File: config.mk
export PLATFORM = ihp-sg13g2
export DESIGN_NAME = instr_fetch_unit
export DESIGN_NICKNAME = d
export VERILOG_FILES = /design/src/rtl/pipeline_pkg.sv /design/src/rtl/fetch_fifo.sv /design/src/rtl/instr_fetch_unit.sv
export SDC_FILE = /design/constraint.sdc
export NUM_CORES = 1
export LEC_CHECK = 0
export BUFFER_PORTS_ARGS = -buffer_cell sg13g2_buf_2
export CAP_MARGIN = 30
export CORE_ASPECT_RATIO = 1.75
export CORE_MARGIN = 17
export CORE_UTILIZATION = 60
export CTS_BUF_LIST = sg13g2_buf_8
export CTS_CLUSTER_DIAMETER = 60
export DETAILED_ROUTE_END_ITERATION = 10
export PLACE_DENSITY_LB_ADDON = 0.2
export SETUP_SLACK_MARGIN = 0.15
export SLEW_MARGIN = 25
export SYNTH_ARGS = -nofsm -noshare
export SYNTH_HDL_FRONTEND = slang
export SYNTH_SLANG_ARGS = --single-unit
File: constraint.sdc
create_clock -name clk -period 2.3 [get_ports clk]
set_input_delay 0.69 -clock clk [delete_from_list [all_inputs] [get_ports clk]]
set_output_delay 0.69 -clock clk [all_outputs]
set_load 0.1 [all_outputs]
File: src/rtl/pipeline_pkg.sv
`default_nettype none
// +--------------------------------------------------------------------+
// | pipeline_pkg : shared word width, PC step and fetch-state encoding |
// | Revision     : 1.0                                                 |
// +--------------------------------------------------------------------+
package pipeline_pkg;

    localparam int                 WORD_W  = 32;
    localparam logic [WORD_W-1:0]  PC_STEP = 32'd4;
    localparam int                 ENTRY_W = 2 * WORD_W;

    typedef enum logic [1:0] {
        IDLE = 2'd0,
        WAIT = 2'd1,
        DROP = 2'd2
    } fetch_state_t;

endpackage : pipeline_pkg
`default_nettype wire

File: src/rtl/fetch_fifo.sv
`default_nettype none
// +--------------------------------------------------------------------+
// | fetch_fifo : small fetch buffer with push/pop/flush and count      |
// | Revision   : 1.0                                                   |
// +--------------------------------------------------------------------+
module fetch_fifo #(
    parameter int DEPTH  = 2,
    parameter int DATA_W = 64,
    parameter int CNT_W  = $clog2(DEPTH + 1)
) (
    input  logic              clk,
    input  logic              rst_n,
    input  logic              i_push,
    input  logic              i_pop,
    input  logic              i_flush,
    input  logic [DATA_W-1:0] i_data,
    output logic [DATA_W-1:0] o_head,
    output logic [CNT_W-1:0]  o_count
);

    localparam int               PTR_W  = (DEPTH > 1) ? $clog2(DEPTH) : 1;
    localparam logic [CNT_W-1:0] c_full = CNT_W'(DEPTH);

    logic [DATA_W-1:0] r_mem [DEPTH];
    logic [PTR_W-1:0]  r_wr_ptr;
    logic [PTR_W-1:0]  r_rd_ptr;
    logic [CNT_W-1:0]  r_count;
    logic              w_do_push;
    logic              w_do_pop;

    // Flush wins over both push and pop issued in the same cycle.
    assign w_do_push = i_push && (r_count != c_full) && !i_flush;
    assign w_do_pop  = i_pop  && (r_count != '0)     && !i_flush;

    always_ff @(posedge clk or negedge rst_n) begin
        if (!rst_n) begin
            for (int i = 0; i < DEPTH; i++) begin
                r_mem[i] <= '0;
            end
            r_wr_ptr <= '0;
            r_rd_ptr <= '0;
            r_count  <= '0;
        end else if (i_flush) begin
            r_wr_ptr <= '0;
            r_rd_ptr <= '0;
            r_count  <= '0;
        end else begin
            if (w_do_push) begin
                r_mem[r_wr_ptr] <= i_data;
                r_wr_ptr        <= r_wr_ptr + PTR_W'(1);
            end
            if (w_do_pop) begin
                r_rd_ptr <= r_rd_ptr + PTR_W'(1);
            end
            case ({w_do_push, w_do_pop})
                2'b10:   r_count <= r_count + CNT_W'(1);
                2'b01:   r_count <= r_count - CNT_W'(1);
                default: r_count <= r_count;
            endcase
        end
    end

    assign o_head  = r_mem[r_rd_ptr];
    assign o_count = r_count;

endmodule : fetch_fifo
`default_nettype wire

File: src/rtl/instr_fetch_unit.sv
`default_nettype none
// +--------------------------------------------------------------------+
// | instr_fetch_unit : single-outstanding instruction fetch + buffer   |
// | Revision         : 1.0                                             |
// +--------------------------------------------------------------------+
module instr_fetch_unit
    import pipeline_pkg::*;
#(
    parameter logic [31:0] RESET_PC   = 32'h0000_0000,
    parameter int          FIFO_DEPTH = 2
) (
    input  logic              clk,
    input  logic              rst_n,
    output logic              imem_req,
    output logic [WORD_W-1:0] imem_addr,
    input  logic              imem_ack,
    input  logic [WORD_W-1:0] imem_rdata,
    input  logic              stall,
    input  logic              redirect,
    input  logic [WORD_W-1:0] redirect_pc,
    output logic [WORD_W-1:0] PC_4_out,
    output logic [WORD_W-1:0] instruction_out,
    output logic              valid_out
);

    localparam int               CNT_W   = $clog2(FIFO_DEPTH + 1);
    localparam logic [CNT_W-1:0] c_depth = CNT_W'(FIFO_DEPTH);

    fetch_state_t       r_state;
    fetch_state_t       w_state_nxt;
    logic [WORD_W-1:0]  r_pc;
    logic [ENTRY_W-1:0] r_hold;
    logic [ENTRY_W-1:0] w_head;
    logic [CNT_W-1:0]   w_count;
    logic               w_valid;
    logic               w_req;
    logic               w_push;
    logic               w_pop;
    logic               w_flush;

    // State register
    always_ff @(posedge clk or negedge rst_n) begin
        if (!rst_n) begin
            r_state <= IDLE;
        end else begin
            r_state <= w_state_nxt;
        end
    end

    // Next-state logic
    always_comb begin
        w_state_nxt = r_state;
        case (r_state)
            IDLE: begin
                if (w_req) begin
                    w_state_nxt = WAIT;
                end
            end
            WAIT: begin
                if (redirect) begin
                    w_state_nxt = imem_ack ? IDLE : DROP;
                end else if (imem_ack) begin
                    w_state_nxt = IDLE;
                end
            end
            DROP: begin
                // A redirect while dropping keeps dropping until the stale ack lands.
                if (imem_ack) begin
                    w_state_nxt = IDLE;
                end
            end
            default: w_state_nxt = IDLE;
        endcase
    end

    // Output / control decode
    always_comb begin
        w_req   = (r_state == IDLE) && !redirect && (w_count < c_depth);
        w_push  = (r_state == WAIT) && imem_ack && !redirect;
        w_flush = redirect;
        w_pop   = w_valid && !stall && !redirect;
    end

    // While a request is outstanding r_pc already holds its address + 4.
    always_ff @(posedge clk or negedge rst_n) begin
        if (!rst_n) begin
            r_pc <= RESET_PC;
        end else if (redirect) begin
            r_pc <= redirect_pc;
        end else if (w_req) begin
            r_pc <= r_pc + PC_STEP;
        end
    end

    always_ff @(posedge clk or negedge rst_n) begin
        if (!rst_n) begin
            r_hold <= '0;
        end else if (w_valid) begin
            r_hold <= w_head;
        end
    end

    fetch_fifo #(
        .DEPTH  (FIFO_DEPTH),
        .DATA_W (ENTRY_W),
        .CNT_W  (CNT_W)
    ) u_fetch_fifo (
        .clk     (clk),
        .rst_n   (rst_n),
        .i_push  (w_push),
        .i_pop   (w_pop),
        .i_flush (w_flush),
        .i_data  ({r_pc, imem_rdata}),
        .o_head  (w_head),
        .o_count (w_count)
    );

    assign w_valid         = (w_count != '0);
    assign valid_out       = w_valid;
    assign imem_req        = w_req;
    assign imem_addr       = r_pc;
    assign PC_4_out        = w_valid ? w_head[ENTRY_W-1:WORD_W] : r_hold[ENTRY_W-1:WORD_W];
    assign instruction_out = w_valid ? w_head[WORD_W-1:0]       : r_hold[WORD_W-1:0];

endmodule : instr_fetch_unit
`default_nettype wire
==> flow_summary.yaml, run 1 <==
outcome:
  status: "finished, final reports clean"
floorplan:
  start_util_pct: 61.47
  dieArea_sq_um: 44200
  io_pins: 167
  tap_cells: 0
  fp.dieW_um: 166.4
  rows: 60
  fp.coreArea_sq_um: 29940
  dieHeight_um: 265.7
timing:
  skew_ps: 6.300
  slew_viol_final: 0
  min_period_over_period_pct: 93.21
  worst_pin_slew_ps: 432.5
  period_needed_ps: 2144
  tns_ps: 0
  drv_fanout: 0
  rsz0062_at_grt: "no"
  setup_viol: 0
  fmax_mhz: 466.4
  hold_viol_final: 0
  maxSlewHeadroom_pct: 82.75
detailed_routing:
  vias: 6890
  metal4_length_um: 468
  routedWlPerCell_um: 29.43
  drt-metal2-wl_mm: 18.27
  metal3_wirelength_mm: 14.37
  dr.pass1.iters: 4
  viasPerCell: 6.124
  drtAntennaViolNets: 0
  drc_errors: 0
  drtIter0Drc: 294
  wl_mm: 33.11
place:
  hpwl_mm: 25.66
  placed_cells: 1080
  placed_area_sq_um: 20320
  port_buffers: 166
  gp_congestion: 0.5692
finish:
  multiInputGateArea_sq_um: 6321
  final_area_sq_um: 21680
  final_common_cell: "dfrbpq_1"
  drive_above_1_share_pct: 22.13
  syn2layout_area_growth_pct: 17.84
  diodes: 0
  n_fill_cell: 1278
  fin_cells: 1125
  final_net_count: 1192
  layout_common_cells: "dfrbpq_1 (229), buf_2 (150), mux2_1 (132)"
  final-seq-area_sq_um: 11270
grt:
  grt_pass1_wl_mm: 50.23
  antenna_found_initial: 0
  grt.total_usage_pct: 9.877
  grt-ovfl-total: 0
  grt_pass1_vias: 7198
  grt_max_degree: 9
clock_tree:
  tritoncts: "done"
  cts_max_path_buffers: 3
  clk_latency_ps: 270
  cts_root_buf: "buf_8"
  numCtsBuffers: 38
  cts-htree-levels: 3
  cts_num_sinks: 230
  clk_pin_slew_worst_paths_ps: 30
setup_path:
  path_max_fanout: 8
  cp-end-kind: "output pin"
  r2r_cells: 5
  worst-endpoint-arrival_ps: 1450
  start_kind: "flip-flop"
  path_class: "reg2out"
  cp_data_required_time_ps: 1610
hold_path:
  hold_path_depth: 2
  hold_path_class: "reg2reg"
flow_run:
  drv_cap: 0
synthesis:
  synth_nets: 932
  yosysWarnings: 1
  seq_area_frac_synth_pct: 61.23
  synth.distinct_cells: 28
  avgSynthCellArea_sq_um: 21.32
  syn_inst: 863
  synth_area_sq_um: 18400
  ys_ff_latch: 230
pwr:
  vdd_drop_max_v: 0.006920
  p_leak_uw: 0.6840
  p_per_area_nw_per_um2: 620.5
  report.power.total_uw: 13450
-- flip-flops by register name (all words and copies together) (netlist names) --
| register | flops |
|---|---|
| u_fetch_fifo.r_mem | 128 |
| r_hold | 64 |
| imem_addr | 32 |
| r_state | 2 |
| u_fetch_fifo.o_count | 2 |
| u_fetch_fifo.r_rd_ptr | 1 |
| u_fetch_fifo.r_wr_ptr | 1 |
-- area by class of cell --
type	instances	area share [%]
Inverter	5	0.1255
Clock inverter	1	0.03347
Clock buffer	41	4.460
Timing Repair Buffer	295	14.26
Multi-Input combinational cell	553	29.15
Sequential cell	230	51.97
-- what timing repair did --
item	4_1_cts	5_1_grt
pin swaps	0	5
setup endpoints to repair	23	58
resized for setup	28	36
setup buffers	0	3
cloned	0	0
hold buffers	0	0
endpoints found under the hold margin	0	0
-- stage by stage --
stage          util (%)  worst slack, ps  hold WS (ps)
2_1_floorplan         -            162.4         263.2
3_3_place_gp      67.86            398.4         274.7
3_5_place_dp      67.86            340.3         279.1
4_1_cts           71.61            139.8         288.5
5_1_grt           72.43            57.43         309.4
6_report          72.43            156.1         287.6
-- synthesized netlist by cell type (all sizes together) --
| cell type | number | area share (%) |
|---|---|---|
| a21oi | 67 | 3.3 |
| and2 | 3 | 0.15 |
| and3 | 2 | 0.14 |
| and4 | 2 | 0.16 |
| buf | 75 | 4.3 |
| dfrbpq | 230 | 61 |
| inv | 5 | 0.15 |
| mux2 | 132 | 13 |
| nand2 | 100 | 3.9 |
| nand2b | 1 | 0.049 |
| nand3 | 12 | 0.59 |
| nand3b | 1 | 0.069 |
| nand4 | 10 | 0.59 |
| nor2 | 8 | 0.32 |
| nor2b | 65 | 3.2 |
| nor3 | 11 | 0.58 |
| nor4 | 7 | 0.65 |
| o21ai | 95 | 4.7 |
| or2 | 1 | 0.049 |
| or3 | 2 | 0.14 |
| or4 | 2 | 0.16 |
| xnor2 | 16 | 1.3 |
| xor2 | 16 | 1.3 |
-- report_power, final --
part	switching, uW	internal, uW
Combinational	2600	1270
Clock	959	1310
Sequential	350	6970
Total	3910	9550
-- cell families (layout without fill, tap and decap cells) --
family	Yosys count	count (layout)	share of synthesized area (%)
xor+xnor	32	32	2.524
compound gates	162	162	7.987
mux	132	132	13.02
buf+inv	80	342	4.457
flops	230	230	61.23
simple gates	227	227	10.79
-- per-layer routing --
metal	share of wire [%]	global-route usage (%)	vias up
Metal5	0	0	-
Metal4	1.4	0	0
Metal3	43	14.91	80
Metal2	55	26.07	3144
Metal1	-	-	3666
-- path summary, 6_finish.rpt --
kind / start / end / slack [ps]
hold reg to reg: u_fetch_fifo.r_mem[50] / u_fetch_fifo.r_mem[50] / 290
setup reg to reg: imem_addr[14] / imem_addr[25] / 700
min in group asynchronous: rst_n / u_fetch_fifo.r_mem[118] / 860
max in group asynchronous: rst_n / r_hold[53] / 1000
hold / removal: u_fetch_fifo.r_mem[50] / u_fetch_fifo.r_mem[50] / 290
setup / recovery: u_fetch_fifo.o_count[1] / instruction_out[15] / 160
-- critical path: stages, from the launching register on --
cell and delay, ps:
dfrbpq_1 250, nor2_2 100, buf_8 100, buf_1 120
buf_1 150, nand2_1 100, o21ai_1 90, buf_2 260
No activity file was read; power rests on OpenSTA's default activity.
==> inputs of run 2 (changes only) <==
--- a/config.mk
+++ b/config.mk
@@ -14,6 +14,7 @@
 export CTS_CLUSTER_DIAMETER = 60
 export DETAILED_ROUTE_END_ITERATION = 10
 export PLACE_DENSITY_LB_ADDON = 0.2
+export REMOVE_ABC_BUFFERS = 1
 export SETUP_SLACK_MARGIN = 0.15
 export SLEW_MARGIN = 25
 export SYNTH_ARGS = -nofsm -noshare
==> flow_summary.yaml, run 2 (same netlist as run 1, synthesis figures left out) <==
setup_path:
  cp_slowest_cell: "dfrbpq_1"
  cp_top_family: "buffers and inverters"
  cp-end-kind: "output pin"
  worst-path-buf-inv: 3
  path_max_fanout: 8
  cpPeakStageDelay_ps: 240
  cp_data_required_time_ps: 1610
  cp_cell_sequence: "nor2_2 > buf_2 > buf_1 > nand2_1 > o21ai_1 > buf_8"
  r2r_cells: 6
  start_kind: "flip-flop"
  path_class: "reg2out"
  path_depth: 6
  worst-endpoint-arrival_ps: 1390
clock_tree:
  cts_num_sinks: 230
  cts_root_buf: "buf_8"
  cts-htree-levels: 3
  numCtsBuffers: 38
  clk_latency_ps: 270
  cts_max_path_buffers: 3
  clk_pin_slew_worst_paths_ps: 30
  tritoncts: "done"
finish:
  largest_register_ff_count: 128
  syn2layout_area_growth_pct: 18.40
  final_net_count: 1196
  n_fill_cell: 1285
  layout_common_cells: "dfrbpq_1 (229), buf_2 (148), mux2_1 (132)"
  multiInputGateArea_sq_um: 6318
  final_common_cell: "dfrbpq_1"
  final-seq-area_sq_um: 11270
  diodes: 0
  drive_above_1_share_pct: 22.14
  top_register: "u_fetch_fifo.r_mem"
floorplan:
  start_util_pct: 61.47
  fp.dieW_um: 166.4
  dieHeight_um: 265.7
  fp.coreArea_sq_um: 29940
  tap_cells: 0
  rows: 60
  io_pins: 167
  dieArea_sq_um: 44200
grt:
  grt_pass1_vias: 7264
  grt_max_degree: 9
  grt-ovfl-total: 0
  grt.total_usage_pct: 9.922
  antenna_found_initial: 0
  grt_pass1_wl_mm: 50.80
pwr:
  p_leak_uw: 0.6751
  vdd_drop_max_v: 0.007563
  p_per_area_nw_per_um2: 618.8
  report.power.total_uw: 13480
detailed_routing:
  vias: 6940
  routedWlPerCell_um: 28.91
  drc_errors: 0
  viasPerCell: 6.147
  wl_mm: 32.64
  drtIter0Drc: 319
  drtAntennaViolNets: 0
  dr.pass1.iters: 4
timing:
  drv_fanout: 0
  worst_pin_slew_ps: 411.9
  rsz0062_at_grt: "yes"
  setup_viol: 0
  fmax_mhz: 481.6
  final.hold.worst_slack_ps: 290.4
  slew_viol_final: 0
  hold_viol_final: 0
  min_period_over_period_pct: 90.28
  maxSlewHeadroom_pct: 83.57
  skew_ps: 8.004
  period_needed_ps: 2077
flow_run:
  drv_cap: 0
place:
  gp_congestion: 0.5489
  port_buffers: 166
  hpwl_mm: 25.41
hold_path:
  hold_path_class: "reg2reg"
  hold_path_depth: 2
outcome:
  status: "finished, final reports clean"
==> run 2: changes by cell type in the layout (fill, tap and decap cells not counted), sizes merged <==
cell  previous run  this run
buf            336       340
==> run 2: repair_timing <==
item,4_1_cts,5_1_grt
hold buffers,0,0
setup endpoints to repair,55,52
pin swaps,0,2
setup buffers,0,3
resized for setup,17,44
==> run 2: report_power, final <==
part           switching [uW]  internal, uW
Clock                     967          1320
Sequential                347          6970
Combinational            2590          1300
==> run 2: path summary, 6_finish.rpt <==
kind	from	to	slack, ps
min	r_hold[23]	r_hold[23]	290
max reg2reg	imem_addr[11]	imem_addr[28]	720
min reg2reg	r_hold[23]	r_hold[23]	290
max	u_fetch_fifo.o_count[1]	PC_4_out[10]	220
max in group asynchronous	rst_n	u_fetch_fifo.r_mem[16]	930
min in group asynchronous	rst_n	u_fetch_fifo.r_mem[77]	860
==> run 2: stage by stage <==
stage / utilization (%) / setup slack (ps) / instances / cell area, sq um / TNS, ps
2_1_floorplan: - / -2520 / 788 / 17610 / -358380
3_5_place_dp: 68.37 / 305.7 / 1084 / 20470 / 0
5_1_grt: 72.78 / 92.89 / 1129 / 21790 / 0
3_3_place_gp: 68.37 / 363.4 / 1084 / 20470 / 0
6_report: 72.78 / 223.5 / 1129 / 21790 / 0
4_1_cts: 71.89 / 151.0 / 1126 / 21520 / 0
==> run 2: area by class of cell <==
class                   instances  area share, %
clock inverters                 1        0.03331
clock buffers                  41          4.439
flip-flops and latches        230          51.72
repair buffers                299          14.68
inverters                       5         0.1249
multi-input cells             553          29.00
==> run 2: routing by layer <==
layer,track usage [%],wire [um],vias to the layer above
Metal4,0.1258,554,0
Metal2,26.76,18260,3178
Metal3,14.46,13830,82
Metal1,-,-,3680
Metal5,0,0,-
==> run 2: worst min-delay path, stage by stage, from the launching register on <==
cell      delay [ps]
dfrbpq_1         170
nand2_1           30
o21ai_1           50
